Note: the PDK is modified. The flow below ran on ASAP7 with modified .lib files, in which the cells' delays, pin capacitances and power were randomly rescaled. The results are therefore not those of the original ASAP7. The other PDK files (.lef, .gds, wire RC) are unchanged.

--- src/rtl/result_formatter_if.sv ---
// Signal bundle between a detection source / UART transmitter and the result formatter.
// detValid is a one-cycle pulse with no ready: it is accepted only when busy is low,
// otherwise it is dropped. txStart is a level request held until txDone is sampled high.
interface result_formatter_if #(
    parameter int W = 10
);
    logic         detValid;
    logic [2:0]   imageIDIn;
    logic         resultIn;
    logic [W-1:0] accIn;
    logic [W-1:0] x1In;
    logic [W-1:0] x2In;
    logic [W-1:0] y1In;
    logic [W-1:0] y2In;
    logic         txDone;

    logic         txStart;
    logic         txReset;
    logic [2:0]   imageID;
    logic         result;
    logic [3:0]   acc_1, acc_2, acc_3;
    logic [3:0]   bb1_1, bb1_2, bb1_3, bb1_4, bb1_5, bb1_6;
    logic [3:0]   bb2_1, bb2_2, bb2_3, bb2_4, bb2_5, bb2_6;
    logic         busy;
    logic         dropped;
    logic [1:0]   dbg_state;

    modport master (
        output detValid, imageIDIn, resultIn, accIn, x1In, x2In, y1In, y2In, txDone,
        input  txStart, txReset, imageID, result, acc_1, acc_2, acc_3,
        input  bb1_1, bb1_2, bb1_3, bb1_4, bb1_5, bb1_6,
        input  bb2_1, bb2_2, bb2_3, bb2_4, bb2_5, bb2_6,
        input  busy, dropped, dbg_state
    );

    modport slave (
        input  detValid, imageIDIn, resultIn, accIn, x1In, x2In, y1In, y2In, txDone,
        output txStart, txReset, imageID, result, acc_1, acc_2, acc_3,
        output bb1_1, bb1_2, bb1_3, bb1_4, bb1_5, bb1_6,
        output bb2_1, bb2_2, bb2_3, bb2_4, bb2_5, bb2_6,
        output busy, dropped, dbg_state
    );
endinterface

--- src/rtl/result_formatter.sv ---
// Captures one detection result, converts five saturated values to 3-digit BCD with a
// single shared double-dabble unit, then hands the frame to a UART and clears it.
module result_formatter #(
    parameter int W    = 10,
    parameter int MAXV = 999
) (
    input  logic              clk,
    input  logic              reset,
    result_formatter_if.slave bus
);
    typedef enum logic [1:0] {IDLE = 2'd0, CONV = 2'd1, SEND = 2'd2, CLEAR = 2'd3} state_t;

    localparam int            CW       = (W > 1) ? $clog2(W) : 1;
    localparam logic [CW-1:0] LAST_BIT = CW'(W - 1);
    localparam logic [W-1:0]  MAXV_W   = W'(MAXV);

    function automatic logic [W-1:0] sat(input logic [W-1:0] v);
        return (v > MAXV_W) ? MAXV_W : v;
    endfunction

    function automatic logic [11:0] add3(input logic [11:0] d);
        logic [11:0] r;
        r = d;
        for (int i = 0; i < 3; i++) begin
            if (d[i*4 +: 4] >= 4'd5) r[i*4 +: 4] = d[i*4 +: 4] + 4'd3;
        end
        return r;
    endfunction

    state_t         state, state_nx;
    logic [W-1:0]   h_x1, h_x2, h_y1, h_y2;
    logic [2:0]     h_id;
    logic           h_res;
    logic [W-1:0]   bin_sr;
    logic [11:0]    bcd_sr;
    logic [CW-1:0]  bit_cnt;
    logic [2:0]     val_idx;
    logic [11:0]    stage [4];
    logic [11:0]    d_acc, d_x1, d_x2, d_y1, d_y2;
    logic [2:0]     id_q;
    logic           res_q;
    logic           dropped_q;

    logic [11+W:0]  shifted;
    logic [11:0]    new_bcd;
    logic [W-1:0]   new_bin;
    logic [W-1:0]   next_val;
    logic           word_done;

    // Correct every nibble, then shift the concatenated BCD/binary word by one.
    always_comb begin
        shifted   = {add3(bcd_sr), bin_sr} << 1;
        new_bcd   = shifted[11+W:W];
        new_bin   = shifted[W-1:0];
        word_done = (bit_cnt == LAST_BIT);
        case (val_idx)
            3'd0:    next_val = h_x1;
            3'd1:    next_val = h_x2;
            3'd2:    next_val = h_y1;
            3'd3:    next_val = h_y2;
            default: next_val = '0;
        endcase
    end

    always_comb begin
        state_nx = state;
        case (state)
            IDLE:    if (bus.detValid) state_nx = CONV;
            CONV:    if (word_done && val_idx == 3'd4) state_nx = SEND;
            SEND:    if (bus.txDone) state_nx = CLEAR;
            CLEAR:   state_nx = IDLE;
            default: state_nx = IDLE;
        endcase
    end

    always_ff @(posedge clk or negedge reset) begin
        if (!reset) state <= IDLE;
        else        state <= state_nx;
    end

    always_ff @(posedge clk or negedge reset) begin
        if (!reset) begin
            h_x1 <= '0; h_x2 <= '0; h_y1 <= '0; h_y2 <= '0;
            h_id <= '0; h_res <= 1'b0;
            bin_sr <= '0; bcd_sr <= '0; bit_cnt <= '0; val_idx <= '0;
            for (int i = 0; i < 4; i++) stage[i] <= '0;
            d_acc <= '0; d_x1 <= '0; d_x2 <= '0; d_y1 <= '0; d_y2 <= '0;
            id_q <= '0; res_q <= 1'b0;
            dropped_q <= 1'b0;
        end else begin
            if (bus.detValid && state != IDLE) dropped_q <= 1'b1;
            case (state)
                IDLE: begin
                    if (bus.detValid) begin
                        h_x1    <= sat(bus.x1In);
                        h_x2    <= sat(bus.x2In);
                        h_y1    <= sat(bus.y1In);
                        h_y2    <= sat(bus.y2In);
                        h_id    <= bus.imageIDIn;
                        h_res   <= bus.resultIn;
                        bin_sr  <= sat(bus.accIn);
                        bcd_sr  <= '0;
                        bit_cnt <= '0;
                        val_idx <= '0;
                    end
                end
                CONV: begin
                    if (word_done) begin
                        bin_sr  <= next_val;
                        bcd_sr  <= '0;
                        bit_cnt <= '0;
                        val_idx <= val_idx + 3'd1;
                        if (val_idx != 3'd4) begin
                            stage[val_idx[1:0]] <= new_bcd;
                        end else begin
                            // Whole frame becomes visible at once on entry to SEND.
                            d_acc <= stage[0];
                            d_x1  <= stage[1];
                            d_x2  <= stage[2];
                            d_y1  <= stage[3];
                            d_y2  <= new_bcd;
                            id_q  <= h_id;
                            res_q <= h_res;
                        end
                    end else begin
                        bin_sr  <= new_bin;
                        bcd_sr  <= new_bcd;
                        bit_cnt <= bit_cnt + CW'(1);
                    end
                end
                default: ;
            endcase
        end
    end

    assign bus.txStart   = (state == SEND);
    assign bus.txReset   = (state == CLEAR);
    assign bus.busy      = (state != IDLE);
    assign bus.dropped   = dropped_q;
    assign bus.dbg_state = state;
    assign bus.imageID   = id_q;
    assign bus.result    = res_q;

    assign {bus.acc_1, bus.acc_2, bus.acc_3} = d_acc;
    assign {bus.bb1_1, bus.bb1_2, bus.bb1_3} = d_x1;
    assign {bus.bb1_4, bus.bb1_5, bus.bb1_6} = d_x2;
    assign {bus.bb2_1, bus.bb2_2, bus.bb2_3} = d_y1;
    assign {bus.bb2_4, bus.bb2_5, bus.bb2_6} = d_y2;
endmodule

--- src/flat_wrapper.sv ---
// flat-port wrapper written by rule: the top's interface ports become plain ports
module result_formatter_flat 
#(
    parameter int W    = 10,
    parameter int MAXV = 999
)
  (clk, reset, bus_detValid, bus_imageIDIn, bus_resultIn, bus_accIn, bus_x1In, bus_x2In, bus_y1In, bus_y2In, bus_txDone, bus_txStart, bus_txReset, bus_imageID, bus_result, bus_acc_1, bus_acc_2, bus_acc_3, bus_bb1_1, bus_bb1_2, bus_bb1_3, bus_bb1_4, bus_bb1_5, bus_bb1_6, bus_bb2_1, bus_bb2_2, bus_bb2_3, bus_bb2_4, bus_bb2_5, bus_bb2_6, bus_busy, bus_dropped, bus_dbg_state);
  result_formatter_if #(.W(W)) bus_i ();
  input  logic clk;
  input  logic reset;
  input wire logic [$bits(bus_i.detValid)-1:0] bus_detValid;
  input wire logic [$bits(bus_i.imageIDIn)-1:0] bus_imageIDIn;
  input wire logic [$bits(bus_i.resultIn)-1:0] bus_resultIn;
  input wire logic [$bits(bus_i.accIn)-1:0] bus_accIn;
  input wire logic [$bits(bus_i.x1In)-1:0] bus_x1In;
  input wire logic [$bits(bus_i.x2In)-1:0] bus_x2In;
  input wire logic [$bits(bus_i.y1In)-1:0] bus_y1In;
  input wire logic [$bits(bus_i.y2In)-1:0] bus_y2In;
  input wire logic [$bits(bus_i.txDone)-1:0] bus_txDone;
  output wire logic [$bits(bus_i.txStart)-1:0] bus_txStart;
  output wire logic [$bits(bus_i.txReset)-1:0] bus_txReset;
  output wire logic [$bits(bus_i.imageID)-1:0] bus_imageID;
  output wire logic [$bits(bus_i.result)-1:0] bus_result;
  output wire logic [$bits(bus_i.acc_1)-1:0] bus_acc_1;
  output wire logic [$bits(bus_i.acc_2)-1:0] bus_acc_2;
  output wire logic [$bits(bus_i.acc_3)-1:0] bus_acc_3;
  output wire logic [$bits(bus_i.bb1_1)-1:0] bus_bb1_1;
  output wire logic [$bits(bus_i.bb1_2)-1:0] bus_bb1_2;
  output wire logic [$bits(bus_i.bb1_3)-1:0] bus_bb1_3;
  output wire logic [$bits(bus_i.bb1_4)-1:0] bus_bb1_4;
  output wire logic [$bits(bus_i.bb1_5)-1:0] bus_bb1_5;
  output wire logic [$bits(bus_i.bb1_6)-1:0] bus_bb1_6;
  output wire logic [$bits(bus_i.bb2_1)-1:0] bus_bb2_1;
  output wire logic [$bits(bus_i.bb2_2)-1:0] bus_bb2_2;
  output wire logic [$bits(bus_i.bb2_3)-1:0] bus_bb2_3;
  output wire logic [$bits(bus_i.bb2_4)-1:0] bus_bb2_4;
  output wire logic [$bits(bus_i.bb2_5)-1:0] bus_bb2_5;
  output wire logic [$bits(bus_i.bb2_6)-1:0] bus_bb2_6;
  output wire logic [$bits(bus_i.busy)-1:0] bus_busy;
  output wire logic [$bits(bus_i.dropped)-1:0] bus_dropped;
  output wire logic [$bits(bus_i.dbg_state)-1:0] bus_dbg_state;
  assign bus_i.detValid = bus_detValid;
  assign bus_i.imageIDIn = bus_imageIDIn;
  assign bus_i.resultIn = bus_resultIn;
  assign bus_i.accIn = bus_accIn;
  assign bus_i.x1In = bus_x1In;
  assign bus_i.x2In = bus_x2In;
  assign bus_i.y1In = bus_y1In;
  assign bus_i.y2In = bus_y2In;
  assign bus_i.txDone = bus_txDone;
  assign bus_txStart = bus_i.txStart;
  assign bus_txReset = bus_i.txReset;
  assign bus_imageID = bus_i.imageID;
  assign bus_result = bus_i.result;
  assign bus_acc_1 = bus_i.acc_1;
  assign bus_acc_2 = bus_i.acc_2;
  assign bus_acc_3 = bus_i.acc_3;
  assign bus_bb1_1 = bus_i.bb1_1;
  assign bus_bb1_2 = bus_i.bb1_2;
  assign bus_bb1_3 = bus_i.bb1_3;
  assign bus_bb1_4 = bus_i.bb1_4;
  assign bus_bb1_5 = bus_i.bb1_5;
  assign bus_bb1_6 = bus_i.bb1_6;
  assign bus_bb2_1 = bus_i.bb2_1;
  assign bus_bb2_2 = bus_i.bb2_2;
  assign bus_bb2_3 = bus_i.bb2_3;
  assign bus_bb2_4 = bus_i.bb2_4;
  assign bus_bb2_5 = bus_i.bb2_5;
  assign bus_bb2_6 = bus_i.bb2_6;
  assign bus_busy = bus_i.busy;
  assign bus_dropped = bus_i.dropped;
  assign bus_dbg_state = bus_i.dbg_state;
  result_formatter #(.W(W), .MAXV(MAXV)) u_core (.clk(clk), .reset(reset), .bus(bus_i));
endmodule
--- config.mk ---
export PLATFORM = asap7
export DESIGN_NAME = result_formatter_flat
export DESIGN_NICKNAME = d
export VERILOG_FILES = /design/src/rtl/result_formatter_if.sv /design/src/rtl/result_formatter.sv /design/src/flat_wrapper.sv
export SDC_FILE = /design/constraint.sdc
export NUM_CORES = 1
export LEC_CHECK = 0
export BUFFER_PORTS_ARGS = -buffer_cell BUFx2_ASAP7_75t_R
export CORE_ASPECT_RATIO = 0.9
export CORE_MARGIN = 0.75
export CORE_UTILIZATION = 47
export CORNER = TC
export DETAILED_ROUTE_END_ITERATION = 6
export PLACE_DENSITY = 0.78
export SYNTH_ARGS = -nofsm -noshare
export SYNTH_HDL_FRONTEND = slang
export SYNTH_SLANG_ARGS = --single-unit
export TC_NLDM_LIB_FILES = /design/modified/asap7sc7p5t_AO_RVT_TT_nldm_211120.lib /design/modified/asap7sc7p5t_INVBUF_RVT_TT_nldm_220122.lib /design/modified/asap7sc7p5t_OA_RVT_TT_nldm_211120.lib /design/modified/asap7sc7p5t_SIMPLE_RVT_TT_nldm_211120.lib /design/modified/asap7sc7p5t_SEQ_RVT_TT_nldm_220123.lib
--- constraint.sdc ---
# times in ps, capacitances in fF
create_clock -name clk -period 710 [get_ports clk]
set_clock_uncertainty 5 [all_clocks]
set_input_delay 106.5 -clock clk [delete_from_list [all_inputs] [get_ports clk]]
set_output_delay 106.5 -clock clk [all_outputs]
set_load 2 [all_outputs]
--- asap7_excerpts/config.mk ---
# From asap7/config.mk (excerpt)
# A value set with ?= is a default, which the design's own settings replace.
export DONT_USE_CELLS          = *x1p*_ASAP7* *xp*_ASAP7*
export DONT_USE_CELLS          += SDF* ICG*
export IO_PLACER_H             ?= M4
export IO_PLACER_V             ?= M5
export PLACE_DENSITY ?= 0.60
export MIN_ROUTING_LAYER       ?= M2
export MIN_CLK_ROUTING_LAYER   ?= M4
export MAX_ROUTING_LAYER       ?= M7
--- asap7_excerpts/tech.lef ---
# From asap7/lef/asap7_tech_1x_201209.lef (excerpt)
LAYER M2
  TYPE ROUTING ;
  DIRECTION HORIZONTAL ;
  WIDTH 0.018 ;
  PITCH 0.045 0.036 ;
END M2
LAYER M3
  TYPE ROUTING ;
  DIRECTION VERTICAL ;
  PITCH 0.036 ;
  WIDTH 0.018 ;
END M3
LAYER M4
  TYPE ROUTING ;
  DIRECTION HORIZONTAL ;
  PITCH 0.048 ;
  WIDTH 0.024 ;
END M4
LAYER M5
  TYPE ROUTING ;
  DIRECTION VERTICAL ;
  PITCH 0.048 ;
  WIDTH 0.024 ;
END M5
LAYER M6
  TYPE ROUTING ;
  DIRECTION HORIZONTAL ;
  PITCH 0.064 ;
  WIDTH 0.032 ;
END M6
LAYER M7
  TYPE ROUTING ;
  DIRECTION VERTICAL ;
  PITCH 0.064 ;
  WIDTH 0.032 ;
  TYPE ROUTING ;
  DIRECTION VERTICAL ;
END M7
# From asap7/lef/asap7sc7p5t_28_R_1x_220121a.lef (excerpt)
SITE asap7sc7p5t
  CLASS CORE ;
  SIZE 0.054 BY 0.270 ;
END asap7sc7p5t
--- asap7_excerpts/setRC.tcl ---
# From asap7/setRC.tcl (excerpt)
# Resistance in kohm and capacitance in fF, per um of wire. Final timing uses extracted values instead.
set_layer_rc -layer M2 -resistance 4.62311E-02 -capacitance 1.84542E-01
set_layer_rc -layer M3 -resistance 3.63251E-02 -capacitance 1.53955E-01
set_layer_rc -layer M4 -resistance 2.03083E-02 -capacitance 1.89434E-01
set_layer_rc -layer M5 -resistance 1.93005E-02 -capacitance 1.71593E-01
set_layer_rc -layer M6 -resistance 1.18619E-02 -capacitance 1.76146E-01
set_layer_rc -layer M7 -resistance 1.25311E-02 -capacitance 1.47030E-01
set_wire_rc -signal -resistance 3.23151E-02 -capacitance 1.73323E-01
set_wire_rc -clock -resistance 5.13971E-02 -capacitance 1.44549E-01
--- asap7_excerpts/modified/cells.lib ---
/* modified .lib: these are not the original PDK's values */
/* Excerpt of the modified library that the flow read. Cells: for some kinds of gate, the type with
   the most instances after synthesis of run 1. Some cells of the worst setup path after layout of
   run 1 are included. Delay tables are given for some arcs of that path, cut to the rows and
   columns near its slews and loads. The other tables are samples, cut to their first index points.
   All files have the units and conditions of the first. Other cells, attributes and tables are
   omitted. */
/* /design/modified/asap7sc7p5t_AO_RVT_TT_nldm_211120.lib (modified) */
library (asap7sc7p5t_AO_RVT_TT_nldm_211120) {
  delay_model : table_lookup;
  capacitive_load_unit (1,ff);
  leakage_power_unit : "1pW";
  time_unit : "1ps";
  voltage_unit : "1V";
  nom_voltage : 0.7;
  lu_table_template (delay_template_7x7_x1) {
    variable_1 : input_net_transition;
    variable_2 : total_output_net_capacitance;
  }
  cell (AO21x1_ASAP7_75t_R) {
    area : 0.08748;
    leakage_power () {
      value : 89.7864;
    }
    pin (Y) {
      direction : output;
      function : "(A1 * A2) + (B)";
      timing () {
        related_pin : "A1";
        timing_sense : positive_unate;
        timing_type : combinational;
        cell_rise (delay_template_7x7_x1) {
          index_1 ("5, 10");
          index_2 ("0.72, 1.44, 2.88");
          values ( \
            "15.8188, 18.9236, 24.5654", \
            "16.8699, 19.9732, 25.6098" \
          );
        }
      }
    }
    pin (A1) {
      direction : input;
      capacitance : 0.45594;
      rise_capacitance : 0.45594;
      fall_capacitance : 0.448933;
    }
    pin (A2) {
      direction : input;
      capacitance : 0.467416;
      rise_capacitance : 0.467416;
      fall_capacitance : 0.46708;
    }
    pin (B) {
      direction : input;
      capacitance : 0.468004;
      rise_capacitance : 0.462898;
      fall_capacitance : 0.468004;
    }
  }
}
/* /design/modified/asap7sc7p5t_INVBUF_RVT_TT_nldm_220122.lib (modified) */
library (asap7sc7p5t_INVBUF_RVT_TT_nldm_211120) {
  lu_table_template (delay_template_7x7_x1) {
    variable_1 : input_net_transition;
    variable_2 : total_output_net_capacitance;
  }
  cell (BUFx2_ASAP7_75t_R) {
    area : 0.0729;
    leakage_power () {
      value : 135.062;
    }
    pin (Y) {
      direction : output;
      function : "A";
    }
    pin (A) {
      direction : input;
      capacitance : 0.432766;
      rise_capacitance : 0.432766;
      fall_capacitance : 0.432726;
    }
  }
  cell (BUFx6f_ASAP7_75t_R) {
    area : 0.1458;
    pin (Y) {
      direction : output;
      function : "A";
      timing () {
        related_pin : "A";
        timing_sense : positive_unate;
        timing_type : combinational;
        cell_rise (delay_template_7x7_x1) {
          index_1 ("160, 320");
          index_2 ("11.52, 23.04, 46.08, 92.16");
          values ( \
            "64.6461, 75.4678, 96.3117, 137.983", \
            "81.1883, 92.3459, 113.077, 154.571" \
          );
        }
      }
    }
    pin (A) {
      direction : input;
      capacitance : 0.974325;
      rise_capacitance : 0.973369;
      fall_capacitance : 0.974325;
    }
  }
  cell (INVx1_ASAP7_75t_R) {
    area : 0.04374;
    leakage_power () {
      value : 36.3227;
    }
    pin (Y) {
      direction : output;
      function : "!A";
    }
    pin (A) {
      direction : input;
      capacitance : 0.719116;
      rise_capacitance : 0.719116;
      fall_capacitance : 0.718791;
    }
  }
  cell (INVx2_ASAP7_75t_R) {
    area : 0.05832;
    pin (Y) {
      direction : output;
      function : "!A";
      timing () {
        related_pin : "A";
        timing_sense : negative_unate;
        timing_type : combinational;
        cell_rise (delay_template_7x7_x1) {
          index_1 ("40, 80, 160");
          index_2 ("1.44, 2.88");
          values ( \
            "13.0846, 17.6735", \
            "17.6219, 23.9735", \
            "23.7835, 32.5472" \
          );
        }
      }
    }
    pin (A) {
      direction : input;
      capacitance : 1.38366;
      rise_capacitance : 1.38366;
      fall_capacitance : 1.38227;
    }
  }
}
/* /design/modified/asap7sc7p5t_OA_RVT_TT_nldm_211120.lib (modified) */
library (asap7sc7p5t_OA_RVT_TT_nldm_211120) {
  lu_table_template (delay_template_7x7_x1) {
    variable_1 : input_net_transition;
    variable_2 : total_output_net_capacitance;
  }
  power_lut_template (power_template_7x7_x1) {
    variable_1 : input_transition_time;
    variable_2 : total_output_net_capacitance;
  }
  cell (OA21x2_ASAP7_75t_R) {
    area : 0.10206;
    leakage_power () {
      value : 257.842;
    }
    pin (Y) {
      direction : output;
      function : "(A1 * B) + (A2 * B)";
      timing () {
        related_pin : "A2";
        timing_sense : positive_unate;
        timing_type : combinational;
        cell_rise (delay_template_7x7_x1) {
          index_1 ("80, 160, 320");
          index_2 ("1.44, 2.88");
          values ( \
            "40.1484, 44.2003", \
            "50.2882, 54.5655", \
            "63.3472, 68.1193" \
          );
        }
      }
      internal_power () {
        related_pin : "B";
        when : "(!A1 * A2)";
        rise_power (power_template_7x7_x1) {
          index_1 ("5, 10, 20");
          index_2 ("1.44, 2.88, 5.76");
          values ( \
            "0.327817, 0.343659, 0.359731", \
            "0.320828, 0.336192, 0.352676", \
            "0.312931, 0.320043, 0.337946" \
          );
        }
      }
    }
    pin (A1) {
      direction : input;
      capacitance : 0.560231;
      rise_capacitance : 0.552616;
      fall_capacitance : 0.560231;
    }
    pin (A2) {
      direction : input;
      capacitance : 0.59074;
      rise_capacitance : 0.589763;
      fall_capacitance : 0.59074;
    }
    pin (B) {
      direction : input;
      capacitance : 0.578381;
      rise_capacitance : 0.578381;
      fall_capacitance : 0.570762;
    }
  }
}
/* /design/modified/asap7sc7p5t_SIMPLE_RVT_TT_nldm_211120.lib (modified) */
library (asap7sc7p5t_SIMPLE_RVT_TT_nldm_211120) {
  lu_table_template (delay_template_7x7_x1) {
    variable_1 : input_net_transition;
    variable_2 : total_output_net_capacitance;
  }
  power_lut_template (power_template_7x7_x1) {
    variable_1 : input_transition_time;
    variable_2 : total_output_net_capacitance;
  }
  cell (AND2x2_ASAP7_75t_R) {
    area : 0.08748;
    leakage_power () {
      value : 200.713;
    }
    pin (Y) {
      direction : output;
      function : "(A * B)";
    }
    pin (A) {
      direction : input;
      capacitance : 0.367328;
      rise_capacitance : 0.367328;
      fall_capacitance : 0.357278;
    }
    pin (B) {
      direction : input;
      capacitance : 0.400005;
      rise_capacitance : 0.399779;
      fall_capacitance : 0.400005;
    }
  }
  cell (AND3x1_ASAP7_75t_R) {
    area : 0.08748;
    pin (Y) {
      direction : output;
      function : "(A * B * C)";
      timing () {
        related_pin : "B";
        timing_sense : positive_unate;
        timing_type : combinational;
        cell_rise (delay_template_7x7_x1) {
          index_1 ("80, 160");
          index_2 ("11.52, 23.04");
          values ( \
            "76.0808, 118.372", \
            "83.927, 126.582" \
          );
        }
      }
    }
    pin (A) {
      direction : input;
      capacitance : 0.448214;
      rise_capacitance : 0.447718;
      fall_capacitance : 0.448214;
    }
    pin (B) {
      direction : input;
      capacitance : 0.420291;
      rise_capacitance : 0.420291;
      fall_capacitance : 0.411237;
    }
    pin (C) {
      direction : input;
      capacitance : 0.41974;
      rise_capacitance : 0.41974;
      fall_capacitance : 0.409851;
    }
  }
  cell (AND5x2_ASAP7_75t_R) {
    area : 0.2916;
    pin (Y) {
      direction : output;
      function : "(A * B * C * D * E)";
      timing () {
        related_pin : "B";
        timing_sense : positive_unate;
        timing_type : combinational;
        cell_rise (delay_template_7x7_x1) {
          index_1 ("20, 40, 80");
          index_2 ("11.52, 23.04");
          values ( \
            "57.3158, 79.4164", \
            "61.6052, 83.7146", \
            "68.4606, 90.7604" \
          );
        }
      }
    }
    pin (A) {
      direction : input;
      capacitance : 0.758035;
      rise_capacitance : 0.753586;
      fall_capacitance : 0.758035;
    }
    pin (B) {
      direction : input;
      capacitance : 0.721218;
      rise_capacitance : 0.721218;
      fall_capacitance : 0.695272;
    }
    pin (C) {
      direction : input;
      capacitance : 0.743142;
      rise_capacitance : 0.743142;
      fall_capacitance : 0.716695;
    }
    pin (D) {
      direction : input;
      capacitance : 0.72019;
      rise_capacitance : 0.72019;
      fall_capacitance : 0.689077;
    }
    pin (E) {
      direction : input;
      capacitance : 0.71055;
      rise_capacitance : 0.71055;
      fall_capacitance : 0.680654;
    }
  }
  cell (NAND2x1_ASAP7_75t_R) {
    area : 0.08748;
    leakage_power () {
      value : 99.4467;
    }
    pin (Y) {
      direction : output;
      function : "(!A) + (!B)";
      timing () {
        related_pin : "A";
        timing_sense : negative_unate;
        timing_type : combinational;
        cell_rise (delay_template_7x7_x1) {
          index_1 ("5, 10");
          index_2 ("0.72, 1.44");
          values ( \
            "13.8015, 17.7439", \
            "16.083, 20.1548" \
          );
        }
      }
      internal_power () {
        related_pin : "B";
        rise_power (power_template_7x7_x1) {
          index_1 ("5, 10, 20");
          index_2 ("0.72, 1.44");
          values ( \
            "0.209407, 0.217737", \
            "0.201168, 0.207695", \
            "0.193019, 0.197985" \
          );
        }
      }
    }
    pin (A) {
      direction : input;
      capacitance : 0.970379;
      rise_capacitance : 0.970379;
      fall_capacitance : 0.934892;
    }
    pin (B) {
      direction : input;
      capacitance : 0.970524;
      rise_capacitance : 0.969066;
      fall_capacitance : 0.970524;
    }
  }
  cell (NOR2x1_ASAP7_75t_R) {
    area : 0.08748;
    leakage_power () {
      value : 87.8072;
    }
    pin (Y) {
      direction : output;
      function : "(!A * !B)";
      timing () {
        related_pin : "A";
        timing_sense : negative_unate;
        timing_type : combinational;
        cell_rise (delay_template_7x7_x1) {
          index_1 ("5, 10");
          index_2 ("0.72, 1.44");
          values ( \
            "10.4457, 13.6034", \
            "12.138, 15.3206" \
          );
        }
      }
    }
    pin (A) {
      direction : input;
      capacitance : 0.901224;
      rise_capacitance : 0.867369;
      fall_capacitance : 0.901224;
    }
    pin (B) {
      direction : input;
      capacitance : 0.915462;
      rise_capacitance : 0.915462;
      fall_capacitance : 0.913239;
    }
  }
  cell (OR2x2_ASAP7_75t_R) {
    area : 0.08748;
    leakage_power () {
      value : 211.762;
    }
    pin (Y) {
      direction : output;
      function : "(A) + (B)";
      timing () {
        related_pin : "A";
        timing_sense : positive_unate;
        timing_type : combinational;
        cell_rise (delay_template_7x7_x1) {
          index_1 ("5, 10, 20");
          index_2 ("1.44, 2.88");
          values ( \
            "15.139, 17.8995", \
            "16.5825, 19.356", \
            "19.3378, 22.0755" \
          );
        }
      }
    }
    pin (A) {
      direction : input;
      capacitance : 0.450978;
      rise_capacitance : 0.440958;
      fall_capacitance : 0.450978;
    }
    pin (B) {
      direction : input;
      capacitance : 0.46348;
      rise_capacitance : 0.46348;
      fall_capacitance : 0.462408;
    }
  }
  cell (TIEHIx1_ASAP7_75t_R) {
    area : 0.04374;
    leakage_power () {
      value : 1.2451;
    }
    pin (H) {
      direction : output;
      function : "1";
    }
  }
  cell (XNOR2x2_ASAP7_75t_R) {
    area : 0.16038;
    leakage_power () {
      value : 231.806;
    }
    pin (Y) {
      direction : output;
      function : "(A * B) + (!A * !B)";
      timing () {
        related_pin : "A";
        timing_sense : positive_unate;
        timing_type : combinational;
        when : "B";
        cell_rise (delay_template_7x7_x1) {
          index_1 ("5, 10");
          index_2 ("1.44, 2.88");
          values ( \
            "29.9411, 34.9941", \
            "31.5197, 36.5721" \
          );
        }
      }
    }
    pin (A) {
      direction : input;
      capacitance : 1.08937;
      rise_capacitance : 1.0846;
      fall_capacitance : 1.08937;
    }
    pin (B) {
      direction : input;
      capacitance : 1.05319;
      rise_capacitance : 1.05319;
      fall_capacitance : 0.936062;
    }
  }
}
/* /design/modified/asap7sc7p5t_SEQ_RVT_TT_nldm_220123.lib (modified) */
library (asap7sc7p5t_SEQ_RVT_TT_nldm_220123) {
  lu_table_template (delay_template_7x7) {
    variable_1 : input_net_transition;
    variable_2 : total_output_net_capacitance;
  }
  power_lut_template (passive_power_template_7x1) {
    variable_1 : input_transition_time;
  }
  cell (DFFASRHQNx1_ASAP7_75t_R) {
    area : 0.37908;
    leakage_power () {
      value : 380.893;
    }
    pin (QN) {
      direction : output;
      function : "IQN";
      timing () {
        related_pin : "CLK";
        timing_sense : non_unate;
        timing_type : rising_edge;
        cell_fall (delay_template_7x7) {
          index_1 ("10, 20, 40, 80");
          index_2 ("5.76, 11.52, 23.04");
          values ( \
            "85.6695, 108.154, 148.478", \
            "89.1672, 111.653, 151.978", \
            "95.0658, 117.568, 157.862", \
            "103.619, 126.125, 166.429" \
          );
        }
      }
    }
    pin (CLK) {
      direction : input;
      capacitance : 0.518447;
      rise_capacitance : 0.518447;
      fall_capacitance : 0.516428;
      internal_power () {
        when : "(!D * !RESETN * !SETN * !QN)";
        rise_power (passive_power_template_7x1) {
          index_1 ("5, 10, 20");
          values ( \
            "0.448584, 0.443701, 0.435503" \
          );
        }
      }
    }
    pin (D) {
      direction : input;
      capacitance : 0.62908;
      rise_capacitance : 0.62908;
      fall_capacitance : 0.625806;
    }
    pin (RESETN) {
      direction : input;
      capacitance : 0.828565;
      rise_capacitance : 0.828565;
      fall_capacitance : 0.825803;
    }
    pin (SETN) {
      direction : input;
      capacitance : 1.20898;
      rise_capacitance : 1.20651;
      fall_capacitance : 1.20898;
    }
    ff (IQN,IQNN) {
      clear : "!SETN";
      clocked_on : "CLK";
      next_state : "!D";
      preset : "!RESETN";
    }
  }
}
The following results are with the modified .lib, not the original.
# Word-level counts from Yosys, hierarchy flattened
# Cells that the tools add are included.
op_classes:
  n_reduce_logical: 13
  order_cmp: 10
  bitwise_logic: 2
  n_mux: 28
  addsub: 5
  eq_ne: 13
op_table:
  columns: ["cell", "count"]
  rows:
  - ["$mux W10", 7]
  - ["$gt A10 B10 Y1 const B", 5]
  - ["$bwmux W48", 1]
  - ["$pmux W10 S4", 1]
  - ["$mux W12", 3]
  - ["$demux W12 S2", 1]
  - ["$pmux W12 S2", 1]
  - ["$pmux W10 S2", 1]
  - ["$mux W4", 4]
  - ["$ge A4 B3 Y1 const B", 3]
  - ["$reduce_and A3 Y1", 4]
  - ["$mux W3", 3]
  - ["$add A4 B2 Y4 const B", 2]
  - ["$pmux W2 S4", 1]
  - ["$pmux W4 S2", 1]
  - ["$eq A3 B2 Y1 const B", 2]
  - ["$mux W2", 3]
  - ["$pmux W3 S2", 1]
  - ["$add A4 B1 Y4 const B", 1]
  - ["$eq A2 B2 Y1 const B", 2]
  - ["$eq A4 B4 Y1 const B", 1]
  - ["$ne A2 B1 Y1 const B", 2]
  - ["$ne A2 B2 Y1 const B", 2]
  - ["$reduce_and A2 Y1", 2]
  - ["other kinds (14)", 17]
totals:
  out_inout_bits: 70
  word_cells: 94
  regBits: 188

# Logic depth before layout (Yosys ltp)
# Gate-level depths: netlist of run 1.
logic_depth:
  word_depth: 6
  mapped_depth: 8

# Least setup slack after synthesis of run 1
# OpenSTA, ideal clock, no wires.
synth_path:
  path_kind: "register -> register"
  startpoint: "register u_core.bit_cnt[0]"
  endpoint: "register u_core.id_q[0], in the netlist u_core.bus.imageID[0]"
  required_ps: 685.3
  path_buffers: 4
  path_slack_ps: 407.6
  arrival_ps: 277.7
  synth_period_minus_slack_ps: 302.4
  setup_ps: 19.7
  path_stages_with_launch: 9
  cell_sequence: "DFFASRHQNx1 > BUFx3 > NOR2x1 > AND5x2 > AND3x1 > BUFx6f > BUFx12f > BUFx6f > OA21x2"
synth_between:
  elab_chain_cells: 2
synth_lines:
  columns: ["element", "line_no", "source"]
  rows:
  - ["from (decl)", "result_formatter.sv:36", "logic [CW-1:0] bit_cnt;"]
  - ["from (signal assigned)", "result_formatter.sv:128", "bit_cnt <= bit_cnt + CW'(1);"]
  - ["$eq A4 B4 Y1", "result_formatter.sv:55", "word_done = (bit_cnt == LAST_BIT);"]
  - ["$reduce_and A3 Y1 (no source line)", null, null]
  - ["to (signal assigned)", "result_formatter.sv:122", "id_q <= h_id;"]
  - ["to (decl)", "result_formatter.sv:40", "logic [2:0] id_q;"]
# No other way between the ends.
# A chain may end at the register's enable or synchronous reset.

# Final worst setup path of run 1
layout_path:
  startpoint: "register u_core.state[0], in the netlist u_core.bus.dbg_state[0]"
  endpoint: "register u_core.d_acc[0]"
layout_between:
  elab_chain_cells: 2
layout_lines:
  columns: ["element", "line_no", "source"]
  rows:
  - ["from (decl)", "result_formatter.sv:30", "state_t state, state_nx;"]
  - ["from (signal assigned)", "result_formatter.sv:78", "else state <= state_nx;"]
  - ["$eq A2 B1 Y1", "result_formatter.sv:92", "case (state)"]
  - ["$reduce_and A3 Y1 (no source line)", null, null]
  - ["to (signal assigned)", "result_formatter.sv:117", "d_acc <= stage[0];"]
  - ["to (decl)", "result_formatter.sv:39", "logic [11:0] d_acc, d_x1, d_x2, d_y1, d_y2;"]
# No other way between the ends.

# The excerpt's cells in the synthesized netlist of run 1
synth_cells_by_type:
  columns: ["cell", "count", "area_um2"]
  rows:
  - ["DFFASRHQNx1", 188, 71.267]
  - ["INVx1", 112, 4.899]
  - ["NAND2x1", 102, 8.923]
  - ["OA21x2", 85, 8.675]
  - ["AND2x2", 59, 5.161]
  - ["AO21x1", 47, 4.112]
  - ["BUFx2", 39, 2.843]
  - ["NOR2x1", 25, 2.187]
  - ["AND3x1", 7, 0.612]
  - ["OR2x2", 6, 0.525]
  - ["BUFx6f", 5, 0.729]
  - ["XNOR2x2", 3, 0.481]
  - ["AND5x2", 1, 0.292]
  - ["INVx2", 1, 0.058]
  - ["TIEHIx1", 1, 0.044]
  - ["types not in the excerpt (16)", 162, 19.727]
  - ["all cells", 843, 130.535]

# Slew, load and delay along the final worst setup path of run 1
# With extracted wires. A load is pins plus wire; the timer also models wire resistance, so a delay can differ from the table's value at that load.
layout_launch:
  path_kind: "register -> register"
  launch_clock_arrival_ps: 111.6
layout_path_arcs:
  columns: ["cell", "arc", "edge_in_out", "wire_delay_in_ps", "input_slew_ps", "load_cap_fF", "arc_delay_ps"]
  rows:
  - ["DFFASRHQNx1", "CLK->QN", "rise->fall", 0.0, 25.3, 14.59, 123.2]
  - ["INVx2", "A->Y", "fall->rise", 1.0, 122.7, 2.77, 27.9]
  - ["AND5x2", "B->Y", "rise->rise", 0.2, 33.6, 18.88, 72.6]
  - ["AND3x1", "B->Y", "rise->rise", 3.5, 91.7, 20.69, 108.2]
  - ["BUFx6f", "A->Y", "rise->rise", 0.7, 183.4, 39.08, 76.6]
  - ["OA21x2", "A2->Y", "rise->rise", 30.2, 132.2, 0.96, 45.4]
layout_path_end:
  arrival_ps: 601.3
  required_ps: 797.3
  path_slack_ps: 196.0

The following results are with the modified .lib, not the original.
==> results of run 1 <==
## flip-flops by register name, summed over array words and instances, names as in the netlist
name	flops
u_core.bcd_sr	12
u_core.bin_sr	10
u_core.bit_cnt	4
u_core.bus.dbg_state	2
u_core.bus.dropped	1
u_core.bus.imageID	3
u_core.bus.result	1
u_core.d_acc	12
u_core.d_x1	12
u_core.d_x2	12
u_core.d_y1	12
u_core.d_y2	12
u_core.h_id	3
u_core.h_res	1
u_core.h_x1	10
u_core.h_x2	10
u_core.h_y1	10
u_core.h_y2	10
u_core.stage	48
u_core.val_idx	3
## per-layer routing
| layer | part of all wire | routed length, microns |
|---|---|---|
| M2 | 0.36 | 884 |
| M3 | 0.50 | 1230 |
| M4 | 0.12 | 292 |
| M5 | 0.022 | 53 |
| M6 | 0 | 0 |
| M7 | 0 | 0 |
## cell usage after synthesis
cell type	number
AO32x1	5
OAI22x1	21
AO221x1	2
OA211x2	28
BUFx6f	5
AO21x1	47
AND5x2	1
OA22x2	8
OR5x1	1
TIEHIx1	1
NAND3x1	3
BUFx2	39
AOI22x1	9
AOI21x1	38
INVx2	1
NOR2x1	25
AND4x1	5
AND2x2	59
AND3x1	7
OA21x2	85
NAND2x1	102
OR4x1	2
XNOR2x2	3
INVx1	112
OR3x1	5
BUFx12f	1
DFFASRHQNx1	188
OR2x2	6
BUFx3	14
OAI21x1	19
XOR2x2	1
## path summary, 6_finish.rpt
| kind | start | end | slack [ps] | cells after the start |
|---|---|---|---|---|
| max in group asynchronous | reset | u_core.bus.dbg_state[0]$_DFFE_PN0P_ | 461 | 2 |
| setup reg to reg | u_core.bus.dbg_state[0]$_DFFE_PN0P_ | u_core.d_acc[0]$_DFFE_PN0P_ | 196 | 5 |
| setup / recovery | u_core.bus.dbg_state[0]$_DFFE_PN0P_ | u_core.d_acc[0]$_DFFE_PN0P_ | 196 | 5 |
| hold reg to reg | u_core.bin_sr[1]$_DFFE_PN0P_ | u_core.bin_sr[1]$_DFFE_PN0P_ | 51 | 1 |
| min in group clk | bus_y2In[4] | u_core.h_y2[4]$_DFFE_PN0P_ | 8 | 3 |
| hold / removal | reset | u_core.d_acc[7]$_DFFE_PN0P_ | -5 | 1 |
## power by group
| part | total, mW | leakage, nW | switching, mW | internal, mW |
|---|---|---|---|---|
| sequential | 0.902 | 39.6 | 0.103 | 0.799 |
| clock | 0.322 | 6.68 | 0.148 | 0.174 |
| combinational | 0.658 | 82.1 | 0.253 | 0.405 |
## worst register-to-register path, stage by stage (launching register included)
cell and delay, ps:
DFFASRHQNx1 123, INVx2 29, AND5x2 73, AND3x1 112
BUFx6f 77, OA21x2 76
## kinds of logic after synthesis
kind of cell / share of synthesized area
AND/OR/NAND/NOR: 0.149
flip-flops: 0.546
XOR/XNOR: 0.00491
buffers and inverters: 0.0767
AO/OA/AOI/OAI: 0.223
other: 0.000335
## area by class of cell
class / count / area share
sequential: 188 / 0.462
multi-input combinational: 482 / 0.319
timing repair buffer: 134 / 0.0658
tie: 188 / 0.0534
inverter: 113 / 0.0322
clock inverter: 15 / 0.0231
tap: 116 / 0.0219
clock buffer: 17 / 0.0219
## stage by stage
step	utilization	hold WS (ps)	instance area (sq um)	power (mW)
final	0.561	-4.94	154	1.88
after CTS	0.561	5.16	154	1.89
after global routing	0.561	1.01	154	1.93
after global placement	0.536	50.6	147	1.57
after detailed placement	0.536	51.4	147	1.58
after floorplan	-	49.4	139	1.45
==> results.md, run 1 <==
* M2 GRT Util at 0.228
* CORE AREA at 275 sq um
* Setup crit end kind: flop
* RSZ-0062 raised after global routing: no
* Largest net degree at the start of global routing at roughly 90
* Initial Util at 0.475
* Vias in the first global route at around 8000
* Fin nets at ~1200
* Fillcell total at around 1400
* Worst hold path type: in2async
* Power Density at approximately 12000 mW/mm^2
* Status: complete, but fails checks
* Initial DRC count at 247
* Reg clk slew, reported paths at 28 ps
* Dpl hpwl at roughly 1800 microns
* CP startpoint kind: flop
* GRT busiest layer: M2
* Share of cells above drive strength 1 at 0.315
* Antenna cell count at 0
* LEAKAGE at between 100 and 150 nW
* Max-cap violation count at 0
* Row count at 58
* Worst vdd ir at between 3000 and 4000 uV
* Ports at between 100 and 150
* Largest area contributor in the netlist: DFFASRHQNx1
* Total GRT Usage at 0.0935
* CP Class: reg2reg
* Syn Std Cell Area at 131 sq um
* Slew Viols, Final at 0
* IO buf count at about 130
* First-pass GRT wire length at approximately 4000 microns
* Area of the multi-input gates at around 49 sq um
* Slew @ Worst Pin at roughly 260 ps
* Crit path buffers/inverters at 2
* Synthesis-to-layout area growth at 18.1%
* Drt wl/cell at slightly below 2 microns
* CP required at around 800 ps
* Max stage delay cell, worst path: DFFASRHQNx1
* Postcts setup bufs at 0
* Cts bufs inserted at 17
* Placer Congestion at ~0.57
* CTS root buffer: BUFx4
* Drt first pass iters at 4
* Warnings from Yosys at 1
* Yosys cell types at 31
* Setup WS post-layout at just under 200 ps
* DP Cell Count at approximately 1200
* Worst path arrival time at between 600 and 700 ps
* H-tree levels at 4
* Setup violations, final at 0
* Most frequent cells in the layout: 188 x DFFASRHQNx1, 188 x TIEHIx1, 126 x BUFx2
* Post-Synthesis Cells at around 840
* Time the worst path needs with I/O delays and setup at a little over 500 ps
* Clock Latency Late Sink at approximately 110 ps
* Synth top area share at 0.546
* Hold_buf cts at 0
* Total negative slack at 0 ps
* Sequential standard cell area at about 70 sq um
* CTS Buffer Depth at 2
* DR DRC count at 0
* Top cells by area, synth: DFFASRHQNx1 55%, NAND2x1 6.8%, OA21x2 6.6%, AND2x2 4.0%, INVx1 3.8%
* DRT antenna net count at 0
* Die X at ~19 microns
* Max_slew headroom at 0.182
* M4 usage at 0.0273
* Die area at 330 sq um
* Hold violation total from the final report at 2
* Fmax at 1950 MHz
* Vias at roughly 8600
* Crit path max-delay family: simple AND/OR/NAND/NOR gates
* TritonCTS clock tree: built
* Post-CTS Resized at 0
* DR vias/cell at approximately 6.8
* Slowest Stage Delay on Critical Path at approximately 120 ps
* Mean Syn Cell Area at roughly 0.15 sq um
* M3 GRT Util at 0.186
* Final worst-path cycle share at 0.724
* CP max FO at 45
* Total gr overflow at 0
* Post-route insts no fill at around 1300
* Worst Setup Slack post-DPL at about 220 ps
* Die Ht at about 17 microns
* Sinks on Clock Net at ~190
* Total wire length at ~2500 microns
* Seq/Total Area, Yosys at 0.546
* Failing checks: hold timing
* Yosys reg bits at 188
* Worst hold margin at -4.94 ps
* Crit-path cells: INVx2, AND5x2, AND3x1, BUFx6f, OA21x2
Note: power is estimated with default switching activity, not from simulation.
==> run 2: changes to the inputs <==
==> constraint.sdc (replaced) <==
# times in ps, capacitances in fF
create_clock -name clk -period 530 [get_ports clk]
set_clock_uncertainty 5 [all_clocks]
set_input_delay 79.5 -clock clk [delete_from_list [all_inputs] [get_ports clk]]
set_output_delay 79.5 -clock clk [all_outputs]
set_load 2 [all_outputs]
The following results are with the modified .lib, not the original.
==> run 2 against run 1 <==
Compared with the run above:
- the run now ends clean
- sequential share of layout area decreased by 0.58 points
- fmax rose by 19%
- sequential power grew 33%
- critical path type unchanged
- wire length barely moved
- combinational power grew 36%
- via count grew 0.89%
- die area did not move
- critical endpoint is now u_core.d_y2[4]$_DFFE_PN0P_
- critical path depth did not move
==> results.md, run 2 (same netlist as run 1, synthesis figures left out) <==
* Die X at around 19 microns
* Highest metal used: M5
* Max_slew headroom at 0.224
* Reg2reg setup slack at just under 100 ps
* Time the worst path needs with I/O delays and setup at between 400 and 500 ps
* Share of cells above drive strength 1 at 0.345
* H-tree levels at 4
* Postcts setup bufs at 0
* Clk network pwr share at 0.166
* DRT antenna net count at 0
* Vias at 8646
* LEAKAGE at 132 nW
* TritonCTS clock tree: built
* CTS root buffer: BUFx4
* CP Class: reg2reg
* Most frequent cells in the layout: 188 x DFFASRHQNx1, 188 x TIEHIx1, 178 x BUFx2
* DR DRC count at 0
* Initial DRC count at about 280
* CP required at between 600 and 700 ps
* CTS Buffer Depth at 2
* Drt first pass iters at 4
* First-pass GRT wire length at 3990 microns
* Fmax at approximately 2300 MHz
* Register share of total power at 0.478
* Reg2Reg Launch Point: u_core.bus.dbg_state[1]$_DFFE_PN0P_
* Reg2reg path depth at 5
* WL M3 at between 1000 and 1500 microns
* Wl on M2 at between 800 and 900 microns
* DR vias/cell at about 6.6
* Slew Viols, Final at 0
* Worst hold path startpoint: bus_y2In[6]
* Worst vdd ir at 4090 uV
* Largest net degree at the start of global routing at 88
* Min-Delay Path Depth at 3
* Reg clk slew, reported paths at ~27 ps
* Total GRT Usage at 0.0935
* Max-cap violation count at 0
* Ports at approximately 130
* Total wire length at between 2000 and 2500 microns
* Sinks on Clock Net at 188
* Die area at ~330 sq um
* Dpl hpwl at about 1800 microns
* Fillcell total at 1385
* Sw frac at 0.255
* Power Density at ~16000 mW/mm^2
* Status: finished clean
* IO buf count at about 130
* Final Core Density at 0.568
* Psw at ~0.64 mW
* CP startpoint kind: flop
* Sequential standard cell area at between 70 and 80 sq um
* Initial Util at 0.475
* Worst path arrival time at between 500 and 600 ps
* RSZ-0062 raised after global routing: no
* FF-to-FF End: u_core.d_y2[4]$_DFFE_PN0P_
* Cts bufs inserted at 17
* Placer Congestion at about 0.58
* Hold Path End: u_core.h_y2[6]$_DFFE_PN0P_
* Max reg flops at 48
* Total gr overflow at 0
* Vias in the first global route at between 7000 and 8000
* CORE AREA at between 200 and 300 sq um
* Final worst-path cycle share at 0.817
* Worst hold path type: in2reg
* P_int at 1.87 mW
* Total negative slack at 0 ps
* Setup violations, final at 0
* Fin nets at 1235
* Hold violation total from the final report at 0
* Slew @ Worst Pin at roughly 250 ps
* Setup crit end kind: flop
* Area of the multi-input gates at slightly below 50 sq um
* Register with the most flip-flops: u_core.stage
* Comb power frac at 0.356
* Row count at slightly below 60
* Drt wl/cell at 1.89 microns
* Synthesis-to-layout area growth at 19.6%
* Die Ht at about 17 microns
* Clock Latency Late Sink at between 100 and 150 ps
* CP max FO at 87
* M4 wire length at roughly 260 microns
* Antenna cell count at 0
-- run 2: layer usage --
| metal | global-route usage | vias up |
|---|---|---|
| M1 | - | 3224 |
| M2 | 0.228 | 4810 |
| M3 | 0.187 | 532 |
| M4 | 0.0257 | 80 |
| M5 | 0.0192 | 0 |
| M6 | 0 | 0 |
| M7 | 0 | - |
-- run 2: per-stage QoR --
| stage | setup WS [ps] | hold slack [ps] | power [mW] | std cells | cell area [sq um] |
|---|---|---|---|---|---|
| 6_report | 97.0 | 5.04 | 2.51 | 1306 | 156 |
| 5_1_grt | 96.5 | 0.112 | 2.58 | 1306 | 156 |
| 4_1_cts | 117 | 0.914 | 2.52 | 1301 | 156 |
| 3_5_place_dp | 127 | 51.4 | 2.11 | 1222 | 147 |
| 3_3_place_gp | 135 | 50.6 | 2.10 | 1222 | 147 |
| 2_1_floorplan | 228 | 49.4 | 1.94 | 1030 | 139 |
-- run 2: final cells by class --
cell class                 instances  share of cell area
clock inverter                    11             0.00645
clock buffer                      21              0.0257
tap                              116              0.0217
multi-input combinational        482               0.315
inverter                         113              0.0318
timing repair buffer             187              0.0899
tie                              188              0.0527
sequential                       188               0.457
-- run 2: how the worst max path moves through the flow --
stage	startpoint	to	slack (ps)	depth (start not counted)
global placement	u_core.bus.dbg_state[1]$_DFFE_PN0P_	u_core.d_acc[9]$_DFFE_PN0P_	135	4
detailed placement	u_core.bus.dbg_state[1]$_DFFE_PN0P_	u_core.d_acc[5]$_DFFE_PN0P_	127	4
floorplan	u_core.bit_cnt[0]$_DFFE_PN0P_	u_core.bus.imageID[0]$_DFFE_PN0P_	228	8
global route	u_core.bus.dbg_state[1]$_DFFE_PN0P_	u_core.d_y2[4]$_DFFE_PN0P_	96	5
finish	u_core.bus.dbg_state[1]$_DFFE_PN0P_	u_core.d_y2[4]$_DFFE_PN0P_	97	5
CTS	u_core.bus.dbg_state[0]$_DFFE_PN0P_	bus_busy	117	3
-- run 2: power groups by stage --
stage / sequential [mW] / combinational, mW / clock, mW
2_1_floorplan: 1.18 / 0.759 / 0
3_3_place_gp: 1.22 / 0.879 / 0
3_5_place_dp: 1.23 / 0.887 / 0
4_1_cts: 1.20 / 0.898 / 0.421
5_1_grt: 1.21 / 0.933 / 0.433
6_report: 1.20 / 0.894 / 0.418
-- run 2: what timing repair did --
action,CTS,global route
endpoints found under the setup margin,0,0
gates resized for setup,0,0
hold buffers,47,5
endpoints found under the hold margin,98,11
-- run 2: critical path, cell delays in order, from the launching register on --
cell         delay (ps)
DFFASRHQNx1         106
AND5x2               80
AND3x1               39
BUFx6f               64
AND2x2               44
AO21x1               16
==> run 3: changes to the inputs <==
--- a/config.mk
+++ b/config.mk
@@ -11,7 +11,7 @@
 export CORE_UTILIZATION = 47
 export CORNER = TC
 export DETAILED_ROUTE_END_ITERATION = 6
-export PLACE_DENSITY = 0.78
+export PLACE_DENSITY = 0.81
 export SYNTH_ARGS = -nofsm -noshare
 export SYNTH_HDL_FRONTEND = slang
 export SYNTH_SLANG_ARGS = --single-unit
==> constraint.sdc (replaced) <==
# times in ps, capacitances in fF
create_clock -name clk -period 380 [get_ports clk]
set_clock_uncertainty 5 [all_clocks]
set_input_delay 57 -clock clk [delete_from_list [all_inputs] [get_ports clk]]
set_output_delay 57 -clock clk [all_outputs]
set_load 2 [all_outputs]
The following results are with the modified .lib, not the original.
==> run 3 against run 2 <==
Compared with the run above:
- register-to-register slack got worse by 58 ps
- die area unchanged
- flip-flop and latch count stayed put
- wire length is 5.6% higher
- setup slack got worse by 84 ps
- sequential power up 39%
- via count up 5.4%
- power is 41% higher
- count of clock-buffer cells in the layout shrank 2
- global-route usage is 0.46 points higher
- non-clock buffer count is 72 higher
==> results.md, run 3 (same netlist as run 1, synthesis figures left out) <==
* Crit-path cells: BUFx6f, NAND2x1, BUFx2
* Worst vdd ir at ~5700 uV
* Placed cell area at 149 sq um
* First-pass GRT wire length at 4210 microns
* Initial DRC count at roughly 190
* DR vias/cell at ~6.6
* Vias in the first global route at 8446
* CORE AREA at approximately 270 sq um
* Cts bufs inserted at 17
* Setup WS post-layout at ~13 ps
* Worst hold path type: in2reg
* Status: finished clean
* Reg clk slew, reported paths at 26 ps
* Hold violation total from the final report at 0
* Setup violations, final at 0
* Drt first pass iters at 4
* CTS Buffer Depth at 2
* Crit path buffers/inverters at 2
* CP required at around 320 ps
* H-tree levels at 4
* Synthesis-to-layout area growth at 24.4%
* Sinks on Clock Net at around 190
* Reg2reg path depth at 5
* Placer Congestion at 0.559
* Slew Viols, Final at 0
* Clock Latency Late Sink at 114 ps
* Register with the most flip-flops: u_core.stage
* TritonCTS clock tree: built
* Dpl hpwl at 1810 microns
* Crit path max-delay family: buffers and inverters
* Fin nets at between 1000 and 1500
* IO buf count at 127
* Share of cells above drive strength 1 at 0.383
* DRT antenna net count at 0
* Commonest non-fill, non-tap cell in the layout: BUFx2
* Total negative slack at 0 ps
* Fmax at between 2000 and 3000 MHz
* Total gr overflow at 0
* Worst path depth at 3
* Max stage delay cell, worst path: DFFASRHQNx1
* Max_slew headroom at 0.472
* CP startpoint kind: flop
* Antenna cell count at 0
* Worst Setup Slack post-DPL at approximately 57 ps
* Total power at 3.54 mW
* Post-route insts no fill at about 1400
* Largest net degree at the start of global routing at 58
* Most frequent cells in the layout: 233 x BUFx2, 188 x DFFASRHQNx1, 188 x TIEHIx1
* CTS root buffer: BUFx4
* Finished layout cell area at around 160 sq um
* Row count at between 50 and 60
* Setup crit end kind: output pin
* Total wire length at about 2600 microns
* Worst path arrival time at a little over 300 ps
* Ports at ~130
* Die area at 330 sq um
* Min-Delay Path Depth at 4
* Final worst-path cycle share at 0.966
* Drt wl/cell at roughly 1.9 microns
* Die Ht at around 17 microns
* Die X at 19.1 microns
* RSZ-0062 raised after global routing: no
* Slew @ Worst Pin at 169 ps
* Power Density at around 22000 mW/mm^2
* Vias at just over 9000
* CP Class: reg2out
* Time the worst path needs with I/O delays and setup at roughly 370 ps
* CP max FO at 13
* Initial Util at 0.475
* DP Cell Count at around 1200
* Slowest Stage Delay on Critical Path at 75 ps
* Max-cap violation count at 0
* DR DRC count at 0
* Total GRT Usage at 0.0981
* LEAKAGE at 140 nW
* Max reg flops at 48
==> run 3: through the flow <==
step	utilization	hold slack, ps
3_3_place_gp	0.542	50.4
2_1_floorplan	-	30.0
3_5_place_dp	0.542	51.5
5_1_grt	0.591	1.50
4_1_cts	0.590	1.24
6_report	0.591	7.84
==> run 3: routing by layer <==
metal  up-vias  track usage  wire length [microns]
M7           -            0                      0
M6           0            0                      0
M5           0       0.0186                     46
M4          79       0.0293                    321
M3         655        0.202                   1320
M2        5015        0.232                    913
M1        3368            -                      -
==> run 3: what timing repair did <==
| action | CTS | global route |
|---|---|---|
| setup buffers | 0 | 1 |
| setup endpoints to repair | 1 | 1 |
| hold buffers | 105 | 3 |
| hold endpoints to repair | 108 | 3 |
==> run 3: final cells by class <==
class,count,area [sq um]
Tie cell,188,8.22
Sequential cell,188,71.3
Timing Repair Buffer,259,20.0
Tap cell,116,3.38
Clock inverter,13,1.66
Fill cell,1367,112
Inverter,113,4.96
Multi-Input combinational cell,482,49.2
Clock buffer,19,3.69
==> run 3: worst paths after layout <==
| kind | from | endpoint | slack, ps |
|---|---|---|---|
| setup / recovery | u_core.bus.dbg_state[0]$_DFFE_PN0P_ | bus_busy | 13 |
| hold / removal | bus_x1In[6] | u_core.h_x1[6]$_DFFE_PN0P_ | 8 |
| setup reg to reg | u_core.bit_cnt[0]$_DFFE_PN0P_ | u_core.d_y2[2]$_DFFE_PN0P_ | 39 |
| hold reg to reg | u_core.bin_sr[5]$_DFFE_PN0P_ | u_core.bin_sr[5]$_DFFE_PN0P_ | 51 |
| max in group asynchronous | reset | u_core.h_y1[7]$_DFFE_PN0P_ | 278 |
| min in group asynchronous | reset | u_core.d_acc[9]$_DFFE_PN0P_ | 21 |
==> run 3: report_power, final <==
group	switching, mW	internal [mW]	total (mW)
registers	0.179	1.49	1.67
clock network	0.247	0.331	0.578
logic	0.491	0.795	1.29
total	0.916	2.62	3.54
==> run 3: tightest hold or removal path, delay by kind of cell <==
kind	cells	cell delay, ps
buffers and inverters	3	69
AOI/OAI and AO/OA	1	19
